==> src/rtl/tdm_demux_1_4.sv <==
// tdm_demux_1_4: one-to-four time-division demultiplexer.
// Collects four valid beats into one registered frame, with SYNC alignment.
//
// Ports:
//   clk         rising-edge clock
//   rst         synchronous active-high reset
//   d           multiplexed data beat (W bits)
//   valid       d carries a beat this cycle
//   sync        with valid: beat is slot 0 of a frame
//   err_clr     clears sync_err (a same-cycle misalignment wins)
//   q           registered frame; lane i at q[W*i +: W]
//   frame_valid one-cycle pulse when q holds a new frame
//   slot        slot index the next valid beat will occupy
//   sync_err    sticky misalignment flag
//   frame_cnt   completed frames, modulo 256
module tdm_demux_1_4 #(
   parameter int W = 2
) (
   input  logic           clk,
   input  logic           rst,
   input  logic [W-1:0]   d,
   input  logic           valid,
   input  logic           sync,
   input  logic           err_clr,
   output logic [4*W-1:0] q,
   output logic           frame_valid,
   output logic [1:0]     slot,
   output logic           sync_err,
   output logic [7:0]     frame_cnt
);

   logic [W-1:0] sh0;
   logic [W-1:0] sh1;
   logic [W-1:0] sh2;

   // Exactly one of these is set on a valid beat.
   logic misalign;
   logic complete;
   logic stash;

   always_comb begin
      misalign = 1'b0;
      complete = 1'b0;
      stash    = 1'b0;
      if (valid) begin
         misalign = sync && (slot != 2'd0);
         complete = !misalign && (slot == 2'd3);
         stash    = !misalign && (slot != 2'd3);
      end
   end

   always_ff @(posedge clk) begin
      if (rst) begin
         sh0         <= '0;
         sh1         <= '0;
         sh2         <= '0;
         q           <= '0;
         slot        <= 2'd0;
         frame_valid <= 1'b0;
         sync_err    <= 1'b0;
         frame_cnt   <= 8'd0;
      end else begin
         frame_valid <= 1'b0;
         if (err_clr) begin
            sync_err <= 1'b0;
         end
         if (valid) begin
            unique case (1'b1)
               misalign: begin
                  // Restart the frame at this beat; partial frame dropped.
                  sh0      <= d;
                  slot     <= 2'd1;
                  sync_err <= 1'b1;
               end
               complete: begin
                  q           <= {d, sh2, sh1, sh0};
                  slot        <= 2'd0;
                  frame_valid <= 1'b1;
                  frame_cnt   <= frame_cnt + 8'd1;
               end
               stash: begin
                  unique case (slot)
                     2'd0:    sh0 <= d;
                     2'd1:    sh1 <= d;
                     default: sh2 <= d;
                  endcase
                  slot <= slot + 2'd1;
               end
               default: ;
            endcase
         end
      end
   end

endmodule
==> config.mk <==
export PLATFORM = asap7
export DESIGN_NAME = tdm_demux_1_4
export DESIGN_NICKNAME = d
export VERILOG_FILES = /design/src/rtl/tdm_demux_1_4.sv
export SDC_FILE = /design/constraint.sdc
export NUM_CORES = 1
export LEC_CHECK = 0
export ABC_CLOCK_PERIOD_IN_PS = 190
export BUFFER_PORTS_ARGS = -buffer_cell BUFx2_ASAP7_75t_R
export CORE_MARGIN = 2
export CORE_UTILIZATION = 50
export CORNER = TC
export CTS_BUF_LIST = BUFx8_ASAP7_75t_R
export CTS_CLUSTER_DIAMETER = 8
export CTS_CLUSTER_SIZE = 14
export DETAILED_ROUTE_END_ITERATION = 7
export GPL_TIMING_DRIVEN = 1
export PLACE_DENSITY = 0.78
export SYNTH_ARGS = -nofsm -noshare
export SYNTH_HDL_FRONTEND = slang
export SYNTH_SLANG_ARGS = --single-unit
==> constraint.sdc <==
# times in ps, capacitances in fF
create_clock -name clk -period 190 [get_ports clk]
set_input_delay 9.5 -clock clk [delete_from_list [all_inputs] [get_ports clk]]
set_output_delay 9.5 -clock clk [all_outputs]
set_load 0.5 [all_outputs]
After elaboration in Yosys (flattened, before gate mapping). Index checks and enable logic that the tools add are counted.

Register bits: 26. Logic and storage cells: 41.

Add/subtract/negate cells: 2. Equal/unequal tests: 4. Multiplexer cells: 10. Bitwise logic cells: 2. Reduce and logical (&&, ||, !) cells: 15.

Operator list (count): AND reduction 3 bit (3); adder 8 x 1 -> 8 bit (second input constant) (1); 2-to-1 mux 1 bit (7); one-hot mux 2 bit (3 select lines) (1); one-hot mux 2 bit (2 select lines) (1); AND reduction 2 bit (2); nonzero test 2 bit (2); OR reduction 2 bit (2); logical AND 1 bit (3); nonzero test 3 bit (1); adder 2 x 1 -> 2 bit (second input constant) (1); equality test 2 x 1 -> 1 bit (second input constant) (1); equality test 2 bit (second input constant) (1); zero test 2 bit (1); 2-to-1 mux 2 bit (1); inequality test 2 x 1 -> 1 bit (second input constant) (1); inequality test 2 bit (second input constant) (1); inverter 1 bit (2); zero test 1 bit (1).

Logic depth before layout (Yosys ltp). Gate-level depths: netlist of the first run.

Depth after elaboration: 7. Gate-level depth with buffers: 6.

Worst setup path after synthesis of the first run. No wires, ideal clock.

Path kind: register to register. Start point: reg slot[0]. End point: reg frame_cnt[4]. Data arrival time: 197.1 ps. Path slack: -27.2 ps. Stages on the path, launching flop included: 6. Buffers on the path: 1. Cells stage by stage: DFFHQNx1 OR2x2 OR4x1 BUFx6f OAI21x1 AND3x2.

Word-level cells in the longest chain between the ends: 6. Elaborated cells on any way between the ends: 7. Classes of those cells: eq/ne (1); mux (1); reduce/logical (5).

Ends and longest elaborated chain: start: declaration (line 27) `output logic [1:0] slot,`; start signal: assignment (line 87) `slot <= slot + 2'd1;`; nonzero test 2 bit (line 46) `misalign = sync && (slot != 2'd0);`; logical AND 1 bit (line 46); zero test 1 bit (line 47) `complete = !misalign && (slot == 2'd3);`; logical AND 1 bit * (line 47); 2-to-1 mux 1 bit * (line 45) `if (valid) begin`; AND reduction 2 bit (no source line) *; end signal: assignment (line 79) `frame_cnt <= frame_cnt + 8'd1;`; end: declaration (line 29) `output logic [7:0] frame_cnt`.

Mark *: on every way between the ends. The rest lies on a longest branch, timed or not. A chain may end at the register's enable or synchronous reset.

Worst setup path in the final report of the first run.
Start point: reg frame_cnt[1]. End point: reg frame_cnt[4].

Word-level cells in the longest chain between the ends: 1.

Ends and longest elaborated chain (line): adder 8 x 1 -> 8 bit (79).

No other way between the ends.

==> impl_metrics.py, run 1 <==
metrics = {
    "route": {
        "detail-route-antenna-nets": 0,
        "via_count": 1191,
        "dr.first_iter.drc_count": 15,
        "drt-pass1-iter-count": 3,
        "post-route-drc-count": 0,
        "post_drt_wl_per_cell_um": 1.46,
        "vias_per_cell": 5.59,
        "detail_route.wirelength_um": 312,
    },
    "timing": {
        "max-slew-margin-rel_pct": 81.0,
        "period_share_pct": 110,
        "clock.fmax_mhz": 4790,
        "drv_slew": 0,
        "fin_worst_skew_ps": 2.45,
        "hold_violations": 0,
        "fin_tns_setup_ps": -193,
        "finalWorstSetupSlack_ps": -18.8,
        "period_needed_ps": 209,
        "finalSetupViolCount": 18,
        "tightest_slew_ps": 61.0,
        "grt_setup_unrepaired": "yes",
    },
    "setup_path": {
        "setup.worst_path.class": "flop to flop",
        "cp_cell_sequence": "OR3x1, OR4x1, BUFx6f, OAI21x1, AND3x2",
        "rr_endpoint": "frame_cnt[4]",
        "slowest_delay_ps": 56,
        "timing.critical_path.required_ps": 226,
        "worst_flop_to_flop_path_startpoint": "frame_cnt[1]",
        "critical_path_sink": "frame_cnt[4]",
        "timing.reg2reg.setup_slack_ps": -19,
        "critPathLaunchType": "flop",
        "crit_end_element": "flop",
        "path_depth_of_the_worst_reg2reg_path": 5,
        "critical_path_cell_with_the_highest_stage_delay": "DFFHQNx1",
        "critPathMaxFanout": 10,
        "worst_ep_arrival_time_ps": 244,
        "critical_path.startpoint": "frame_cnt[1]",
    },
    "power": {
        "p_per_area_nw_per_um2": 13600,
        "power.switching_w": 0.0000629,
        "total_power_w": 0.000300,
        "portion_of_total_power_attributed_to_combinational_logic_pct": 9.8,
        "seq_power_share_pct": 56.3,
        "leakage_power_nw": 24.1,
        "peakVddDrop_mv": 12.8,
        "switching_share_pct": 21.0,
        "power.internal_w": 0.000237,
        "power.clock.fraction_pct": 34.0,
    },
    "placed_design": {
        "finalWeightedCongestion": 0.516,
        "preCtsSetupSlack_ps": -20.5,
        "dpl_cell_area_um2": 20.1,
        "io_buffer_count": 26,
        "dp.final_hpwl_um": 232,
    },
    "cells_and_area": {
        "area_growth_pct": 37.2,
        "mostFrequentLayoutCell": "BUFx2",
        "layout.nets": 181,
        "final_design_area_no_fill_um2": 22.1,
        "utilization_pct": 72.9,
        "post_route_cells_drive_above_1_share_pct": 54.9,
        "antenna_cells_inserted": 0,
        "layout_common_cells": "30 x BUFx2, 25 x DFFHQNx1, 23 x INVx1",
    },
    "die": {
        "chip_height_um": 9.68,
        "standard_cell_row_count": 20,
        "core_area_um2": 30.3,
        "die_width_um": 9.68,
        "top_level_ports": 27,
        "floorplan.die_area_um2": 93.7,
        "initial_standard_cell_utilization_of_the_core_pct": 53.2,
    },
    "cts": {
        "cts_tree": "built",
        "clkSinkCount": 26,
        "cts_max_path_buffers": 2,
        "numCtsBuffers": 3,
        "cts.root.buffer_cell": "BUFx8",
        "cts.htree.levels": 1,
        "clk-insertion-delay-late_ps": 46,
        "clk_transition_reported_paths_ps": 18,
    },
    "yosys": {
        "synthDominantCellAreaShare_pct": 47.0,
        "ys_seq_elements": 26,
        "mappedNetlistArea_um2": 16.1,
        "syn-instance-count": 123,
        "avgSynthCellArea_um2": 0.131,
        "yosysWarningCount": 1,
        "ys_seq_area_share_pct": 47.0,
        "ys_top_cells_by_area": "DFFHQNx1 47%, OA211x2 12%, NAND2x1 8.1%",
        "postSynthNetCount": 130,
        "synth_top_cell_by_area": "DFFHQNx1",
        "synth_cell_types": 22,
    },
    "global_route": {
        "grt_pass1_vias": 1134,
        "gr_usage_total_pct": 4.18,
        "top_usage_layer": "M3",
        "grt.m2_usage_pct": 8.00,
        "global_route.usage.m4_pct": 2.66,
        "grt_first_pass_wirelength_um": 503,
        "grt_max_degree": 19,
        "gr-total-overflow": 0,
        "use_m3_pct": 8.40,
    },
    "run": {
        "drv.max_cap_violation_count": 0,
    },
    "min_path": {
        "holdCritPathClass": "primary input to flop",
    },
    "run_status": {
        "status": "finished with violations",
        "violations": "setup timing",
    },
}
[how the worst min path moves through the flow]
stage	from	end	cells past startpoint
6_report	err_clr	sync_err	4
5_1_grt	err_clr	sync_err	4
4_1_cts	err_clr	sync_err	4
3_5_place_dp	rst	slot[1]	2
3_3_place_gp	rst	slot[1]	2
2_1_floorplan	rst	slot[1]	1
[worst max-delay path, delay by kind of cell, from the launching register on]
family | cells | cell delay, ps
flip-flops | 1 | 56
AND/OR/NAND/NOR | 3 | 104
AO/OA/AOI/OAI | 1 | 13
buffers and inverters | 1 | 25
[synthesized netlist by cell type]
cell,count
AND2x2,4
AND3x1,3
AND3x2,2
AO21x1,2
AO32x1,1
BUFx2,2
BUFx6f,3
DFFHQNx1,26
INVx1,23
INVx3,1
NAND2x1,15
NOR2x1,2
OA211x2,17
OA21x2,2
OAI21x1,4
OR2x2,4
OR3x1,7
OR4x1,1
OR4x2,1
OR5x1,1
XNOR2x1,1
XNOR2x2,1
[per-stage QoR]
| stage | hold WS (ps) | cells |
|---|---|---|
| 2_1_floorplan | 3.05 | 123 |
| 3_3_place_gp | 21.5 | 199 |
| 3_5_place_dp | 21.9 | 199 |
| 4_1_cts | 2.92 | 211 |
| 5_1_grt | 1.44 | 213 |
| 6_report | 1.82 | 213 |
[metal layers]
metal	wire length [µm]	vias to the layer above
M1	-	502
M3	151	63
M4	40	19
M5	12	0
M6	0	0
M2	107	607
M7	0	-
[repair_timing]
item,in CTS,in global routing
endpoints found under the hold margin,4,0
setup buffers,3,3
endpoints found under the setup margin,19,23
hold buffers,4,0
cloned,1,0
pin swaps,4,17
resized for setup,7,7
[layout make-up]
cell class / count / area (µm²)
multi-input cells: 68 / 7.26
repair buffers: 51 / 4.43
flip-flops and latches: 26 / 7.60
inverters: 24 / 1.09
clock buffers: 3 / 0.525
clock inverters: 1 / 0.0437
well taps: 40 / 1.17
fillers: 147 / 8.21
[registers in the layout, summed over array words and instances, names as in the netlist]
signal and flops:
sh0 2, sh2 2, q 8, frame_cnt 8
frame_valid 1, sync_err 1, sh1 2, slot 2
[power groups by stage]
stage          clock network, W   logic, W  registers, W
3_5_place_dp                  0  0.0000235      0.000174
4_1_cts                0.000104  0.0000276      0.000169
5_1_grt                0.000108  0.0000307      0.000169
2_1_floorplan                 0  0.0000131      0.000174
3_3_place_gp                  0  0.0000232      0.000174
6_report               0.000102  0.0000293      0.000169
[cells by family (layout without fill, tap and decap cells)]
family                 count (synthesis)  count (layout)  share of synthesized area [%]
AO/OA/AOI/OAI                         26              26                           18.3
AND/OR/NAND/NOR                       40              40                           22.3
flip-flops                            26              26                           47.0
XOR/XNOR                               2               2                           2.08
buffers and inverters                 29              79                           10.3
(Power assumes the default switching activity.)
==> inputs of run 2 (changes only) <==
--- a/config.mk
+++ b/config.mk
@@ -5,7 +5,7 @@
 export SDC_FILE = /design/constraint.sdc
 export NUM_CORES = 1
 export LEC_CHECK = 0
-export ABC_CLOCK_PERIOD_IN_PS = 190
+export ABC_CLOCK_PERIOD_IN_PS = 210
 export BUFFER_PORTS_ARGS = -buffer_cell BUFx2_ASAP7_75t_R
 export CORE_MARGIN = 2
 export CORE_UTILIZATION = 50
@@ -15,7 +15,7 @@
 export CTS_CLUSTER_SIZE = 14
 export DETAILED_ROUTE_END_ITERATION = 7
 export GPL_TIMING_DRIVEN = 1
-export PLACE_DENSITY = 0.78
+export PLACE_DENSITY = 0.75
 export SYNTH_ARGS = -nofsm -noshare
 export SYNTH_HDL_FRONTEND = slang
 export SYNTH_SLANG_ARGS = --single-unit
==> constraint.sdc (replaced) <==
# times in ps, capacitances in fF
create_clock -name clk -period 210 [get_ports clk]
set_input_delay 10.5 -clock clk [delete_from_list [all_inputs] [get_ports clk]]
set_output_delay 10.5 -clock clk [all_outputs]
set_load 0.5 [all_outputs]
==> run 2 against run 1 <==
The flow now finishes without violations. Total power shrank 9.8%. Setup slack better by 23 ps. Routed wire length shrank 6.7%. First-iteration DRC count increased by 73%. Sequential share of layout area grew 2.2 points. Final cell count is 4.2% lower. Clock-buffer cell count unchanged. Critical path depth is the same. Clock skew rose by 0.14 ps. Via count shrank 3.8%. Sequential power shrank 10%. Flip-flop and latch count stayed put.
==> impl_metrics.py, run 2 (same netlist as run 1, synthesis figures left out) <==
metrics = {
    "cts": {
        "cts.htree.levels": 1,
        "clk-insertion-delay-late_ps": 47,
        "cts_max_path_buffers": 2,
        "clkSinkCount": 26,
        "cts_tree": "built",
        "post-cts-setup-buffer-count": 0,
        "clk_transition_reported_paths_ps": 18,
        "cts.root.buffer_cell": "BUFx8",
        "numCtsBuffers": 3,
    },
    "power": {
        "total_power_w": 0.000271,
        "p_per_area_nw_per_um2": 13000,
        "peakVddDrop_mv": 10.5,
        "leakage_power_nw": 21.4,
    },
    "timing": {
        "max-slew-margin-rel_pct": 57.5,
        "period_needed_ps": 206,
        "grt_setup_unrepaired": "yes",
        "period_share_pct": 98.0,
        "drv_slew": 0,
        "fin_tns_setup_ps": 0,
        "fin_worst_skew_ps": 2.59,
        "hold_violations": 0,
        "worst_hold_slack_ps": 3.11,
        "clock.fmax_mhz": 4860,
        "tightest_slew_ps": 136,
        "finalSetupViolCount": 0,
    },
    "global_route": {
        "grt_pass1_vias": 1062,
        "grt_max_degree": 26,
        "gr-total-overflow": 0,
        "gr_usage_total_pct": 4.01,
        "grt_first_pass_wirelength_um": 469,
    },
    "setup_path": {
        "cp_num_cells": 5,
        "critical_path_sink": "frame_cnt[7]",
        "critical_path.startpoint": "frame_cnt[2]",
        "crit_end_element": "flop",
        "worst_flop_to_flop_path_startpoint": "frame_cnt[2]",
        "timing.reg2reg.setup_slack_ps": 4,
        "setup.worst_path.class": "flop to flop",
        "cp.buffers_inverters": 1,
        "timing.critical_path.required_ps": 245,
        "critical-path-top-delay-family": "simple AND/OR/NAND/NOR gates",
        "critPathMaxFanout": 10,
        "critical_path_cell_with_the_highest_stage_delay": "DFFHQNx1",
        "critPathLaunchType": "flop",
        "worst_ep_arrival_time_ps": 241,
        "path_depth_of_the_worst_reg2reg_path": 5,
        "rr_endpoint": "frame_cnt[7]",
        "cp_cell_sequence": "OR3x1, OR4x1, BUFx6f, OAI21x1, AND3x2",
        "slowest_delay_ps": 54,
    },
    "placed_design": {
        "dp.final_hpwl_um": 226,
        "finalWeightedCongestion": 0.505,
        "io_buffer_count": 26,
    },
    "route": {
        "vias_per_cell": 5.62,
        "detail_route.wirelength_um": 291,
        "dr.first_iter.drc_count": 26,
        "via_count": 1146,
        "detail-route-antenna-nets": 0,
        "drt-pass1-iter-count": 2,
        "post-route-drc-count": 0,
        "post_drt_wl_per_cell_um": 1.43,
    },
    "die": {
        "initial_standard_cell_utilization_of_the_core_pct": 53.2,
        "standard_cell_row_count": 20,
        "top_level_ports": 27,
        "chip_height_um": 9.68,
        "core_area_um2": 30.3,
        "die_width_um": 9.68,
        "floorplan.die_area_um2": 93.7,
    },
    "cells_and_area": {
        "layout.nets": 172,
        "mostFrequentLayoutCell": "BUFx2",
        "antenna_cells_inserted": 0,
        "post_route_cells_drive_above_1_share_pct": 48.2,
        "largest_registers": "frame_cnt: 8 flops, q: 8 flops",
        "utilization_pct": 68.5,
        "nFillCells": 177,
        "layout_common_cells": "31 x BUFx2, 26 x DFFHQNx1, 23 x INVx1",
        "area_growth_pct": 28.8,
    },
    "min_path": {
        "holdPathStages": 4,
        "holdCritPathClass": "primary input to flop",
    },
    "run_status": {
        "status": "completed",
    },
    "run": {
        "drv.max_cap_violation_count": 0,
    },
}
==> run 2: where the power goes <==
group / total [W] / leakage (nW) / switching, W / internal, W
Sequential: 0.000152 / 5.72 / 0.00000213 / 0.000150
Combinational: 0.0000209 / 14.9 / 0.0000102 / 0.0000107
Clock: 0.0000977 / 0.793 / 0.0000468 / 0.0000509
Total: 0.000271 / 21.4 / 0.0000592 / 0.000212
==> run 2: worst min-delay path, stage by stage <==
cell	delay, ps
BUFx2	13
INVx1	5
AO32x1	17
AND2x2	18
==> run 2: worst min-delay path by stage <==
| stage | start | endpoint | slack (ps) |
|---|---|---|---|
| 2_1_floorplan | rst | slot[1] | 8 |
| 3_3_place_gp | rst | slot[1] | 26 |
| 3_5_place_dp | rst | slot[1] | 26 |
| 4_1_cts | err_clr | sync_err | 3 |
| 5_1_grt | valid | slot[0] | 3 |
| 6_report | err_clr | sync_err | 3 |
==> run 2: layout make-up <==
type	instances	area [µm²]	area share (%)
repair buffers	42	3.34	16.1
clock inverters	1	0.0729	0.351
flip-flops and latches	26	7.58	36.5
clock buffers	3	0.525	2.53
inverters	24	1.08	5.20
well taps	40	1.17	5.62
multi-input cells	68	7.00	33.7
==> run 2: what timing repair did <==
item                                    CTS  global route
endpoints found under the setup margin    1             8
cloned                                    1             0
resized for setup                         1             1
endpoints found under the hold margin     6             0
hold buffers                              4             0
==> run 2: per-layer routing <==
layer  track usage, %  part of all wire [%]  routed length, µm
M7                  0                     0                  0
M6                  0                     0                  0
M5               1.93                   4.5                 13
M4               2.49                    10                 29
M3               7.26                    46                134
M2               8.07                    39                113
==> run 2: through the flow <==
stage | area [µm²] | std cells | setup slack [ps]
final | 20.8 | 204 | 4.20
after global routing | 20.8 | 204 | -1.68
after CTS | 20.7 | 204 | 3.87
after detailed placement | 19.7 | 195 | 0.687
after global placement | 19.7 | 195 | 4.72
after floorplan | 16.1 | 123 | -6.84
==> inputs of run 3 (changes only) <==
--- a/config.mk
+++ b/config.mk
@@ -16,6 +16,7 @@
 export DETAILED_ROUTE_END_ITERATION = 7
 export GPL_TIMING_DRIVEN = 1
 export PLACE_DENSITY = 0.75
+export REMOVE_ABC_BUFFERS = 1
 export SYNTH_ARGS = -nofsm -noshare
 export SYNTH_HDL_FRONTEND = slang
 export SYNTH_SLANG_ARGS = --single-unit
==> run 3 against run 2 <==
Via count is 2.4% higher. Clock skew is 0.97 ps lower. Largest power group unchanged. Clock-buffer cell count stayed put. Register-to-register slack hardly changed. Global-route usage is 0.053 points higher. Critical path depth stayed put. Core utilization is 0.14 points lower. Setup slack better by 0.55 ps.
==> impl_metrics.py, run 3 (same netlist as run 1, synthesis figures left out) <==
metrics = {
    "route": {
        "vias_per_cell": 5.78,
        "dr.first_iter.drc_count": 47,
        "detail_route.wirelength_um": 291,
        "via_count": 1174,
        "drt-pass1-iter-count": 3,
        "detail-route-antenna-nets": 0,
        "post-route-drc-count": 0,
        "post_drt_wl_per_cell_um": 1.43,
    },
    "cts": {
        "cts.root.buffer_cell": "BUFx8",
        "numCtsBuffers": 3,
        "clk-insertion-delay-late_ps": 45,
        "cts.htree.levels": 1,
        "cts_tree": "built",
        "cts_max_path_buffers": 2,
        "clkSinkCount": 26,
        "clk_transition_reported_paths_ps": 17,
    },
    "setup_path": {
        "timing.critical_path.required_ps": 245,
        "cp.buffers_inverters": 1,
        "rr_endpoint": "frame_cnt[7]",
        "cp_cell_sequence": "OR3x1, OR4x1, BUFx6f, OAI21x1, AND3x2",
        "timing.reg2reg.setup_slack_ps": 5,
        "critical-path-top-delay-family": "simple AND/OR/NAND/NOR gates",
        "slowest_delay_ps": 55,
        "critPathMaxFanout": 10,
        "critical_path_cell_with_the_highest_stage_delay": "DFFHQNx1",
        "worst_flop_to_flop_path_startpoint": "frame_cnt[2]",
        "worst_ep_arrival_time_ps": 240,
        "critPathLaunchType": "flop",
        "setup.worst_path.class": "flop to flop",
        "crit_end_element": "flop",
        "path_depth_of_the_worst_reg2reg_path": 5,
    },
    "cells_and_area": {
        "antenna_cells_inserted": 0,
        "layout_common_cells": "29 x BUFx2, 26 x DFFHQNx1, 23 x INVx1",
        "layout.nets": 172,
        "final_design_area_no_fill_um2": 20.7,
        "mostFrequentLayoutCell": "BUFx2",
        "largest_registers": "frame_cnt: 8 flops, q: 8 flops",
        "nFillCells": 162,
        "layoutNonFillerInstCount": 203,
        "area_growth_pct": 28.5,
        "post_route_cells_drive_above_1_share_pct": 47.9,
    },
    "die": {
        "floorplan.die_area_um2": 93.7,
        "core_area_um2": 30.3,
        "initial_standard_cell_utilization_of_the_core_pct": 53.2,
        "die_width_um": 9.68,
        "chip_height_um": 9.68,
        "top_level_ports": 27,
        "standard_cell_row_count": 20,
    },
    "global_route": {
        "gr-total-overflow": 0,
        "grt_max_degree": 26,
        "grt_first_pass_wirelength_um": 483,
        "gr_usage_total_pct": 4.06,
        "grt_pass1_vias": 1107,
    },
    "power": {
        "leakage_power_nw": 21.6,
        "p_per_area_nw_per_um2": 12800,
        "peakVddDrop_mv": 8.78,
    },
    "min_path": {
        "hold_path.startpoint": "d[0]",
        "hold_path_end": "sh1[0]",
        "holdCritPathClass": "primary input to flop",
        "holdPathStages": 2,
    },
    "timing": {
        "grt_setup_unrepaired": "no",
        "drv_slew": 0,
        "max-slew-margin-rel_pct": 57.3,
        "finalSetupViolCount": 0,
        "clock.fmax_mhz": 4870,
        "tightest_slew_ps": 136,
        "period_needed_ps": 205,
        "hold_violations": 0,
        "fin_worst_skew_ps": 1.62,
        "period_share_pct": 97.7,
    },
    "placed_design": {
        "number_of_placed_instances_with_taps_included": 196,
        "dp.final_hpwl_um": 221,
        "io_buffer_count": 26,
        "finalWeightedCongestion": 0.508,
        "dpl_cell_area_um2": 19.8,
    },
    "run": {
        "drv.max_cap_violation_count": 0,
    },
    "run_status": {
        "status": "completed",
    },
}
==> run 3: changes by cell type in the layout (fill, tap and decap cells not counted), sizes merged <==
cell,change
INV,-1
==> run 3: report_power, final <==
part	internal, W	leakage [nW]	switching [W]	total [W]
Combinational	0.0000106	15.2	0.0000104	0.0000210
Clock	0.0000490	0.716	0.0000434	0.0000925
Sequential	0.000150	5.72	0.00000204	0.000152
Total	0.000210	21.6	0.0000559	0.000266
==> run 3: how the worst max path moves through the flow <==
stage	start	depth (start not counted)	slack, ps	to
after floorplan	slot[1]	4	-28	frame_cnt[0]
after global placement	slot[1]	4	4	sh2[1]
after detailed placement	frame_cnt[2]	5	-0.2	frame_cnt[4]
after CTS	slot[0]	6	4	q[5]
after global routing	slot[0]	5	0.03	frame_cnt[7]
final	frame_cnt[2]	5	5	frame_cnt[7]
==> run 3: metrics by stage <==
stage | power, W | hold slack (ps) | utilization [%] | worst slack [ps] | setup TNS, ps
finish | 0.000266 | 1.01 | 68.3 | 4.75 | 0
detailed placement | 0.000177 | 27.4 | 65.2 | -0.225 | -0.225
floorplan | 0.000169 | 7.67 | - | -27.6 | -231
CTS | 0.000266 | 1.14 | 67.7 | 3.70 | 0
global placement | 0.000177 | 26.4 | 65.2 | 3.70 | 0
global route | 0.000272 | 0.792 | 68.3 | 0.0301 | 0
==> run 3: final cells by class <==
| cell class | instances | area [µm²] | share of cell area [%] |
|---|---|---|---|
| well taps | 40 | 1.17 | 5.63 |
| flip-flops and latches | 26 | 7.58 | 36.6 |
| inverters | 24 | 1.08 | 5.21 |
| repair buffers | 42 | 3.37 | 16.3 |
| clock buffers | 3 | 0.525 | 2.53 |
| multi-input cells | 68 | 7.00 | 33.8 |
==> run 3: layer usage <==
layer / vias up / routed length (µm) / global-route usage [%]
M7: - / 0 / 0
M6: 0 / 0 / 0
M5: 0 / 12 / 1.39
M4: 18 / 35 / 2.62
M3: 60 / 130 / 7.39
M2: 614 / 112 / 8.53
M1: 482 / - / -
==> run 3: worst register-to-register path, stage by stage, from the launching register on <==
cell,delay (ps)
DFFHQNx1,55
OR3x1,31
OR4x1,41
BUFx6f,25
OAI21x1,15
AND3x2,28
==> run 3: timing repair <==
item | 4_1_cts | 5_1_grt
setup endpoints to repair | 2 | 7
pin swaps | 0 | 1
gates resized for setup | 1 | 1
hold endpoints to repair | 1 | 0
hold buffers | 2 | 0
gates cloned | 1 | 0
setup buffers | 0 | 1
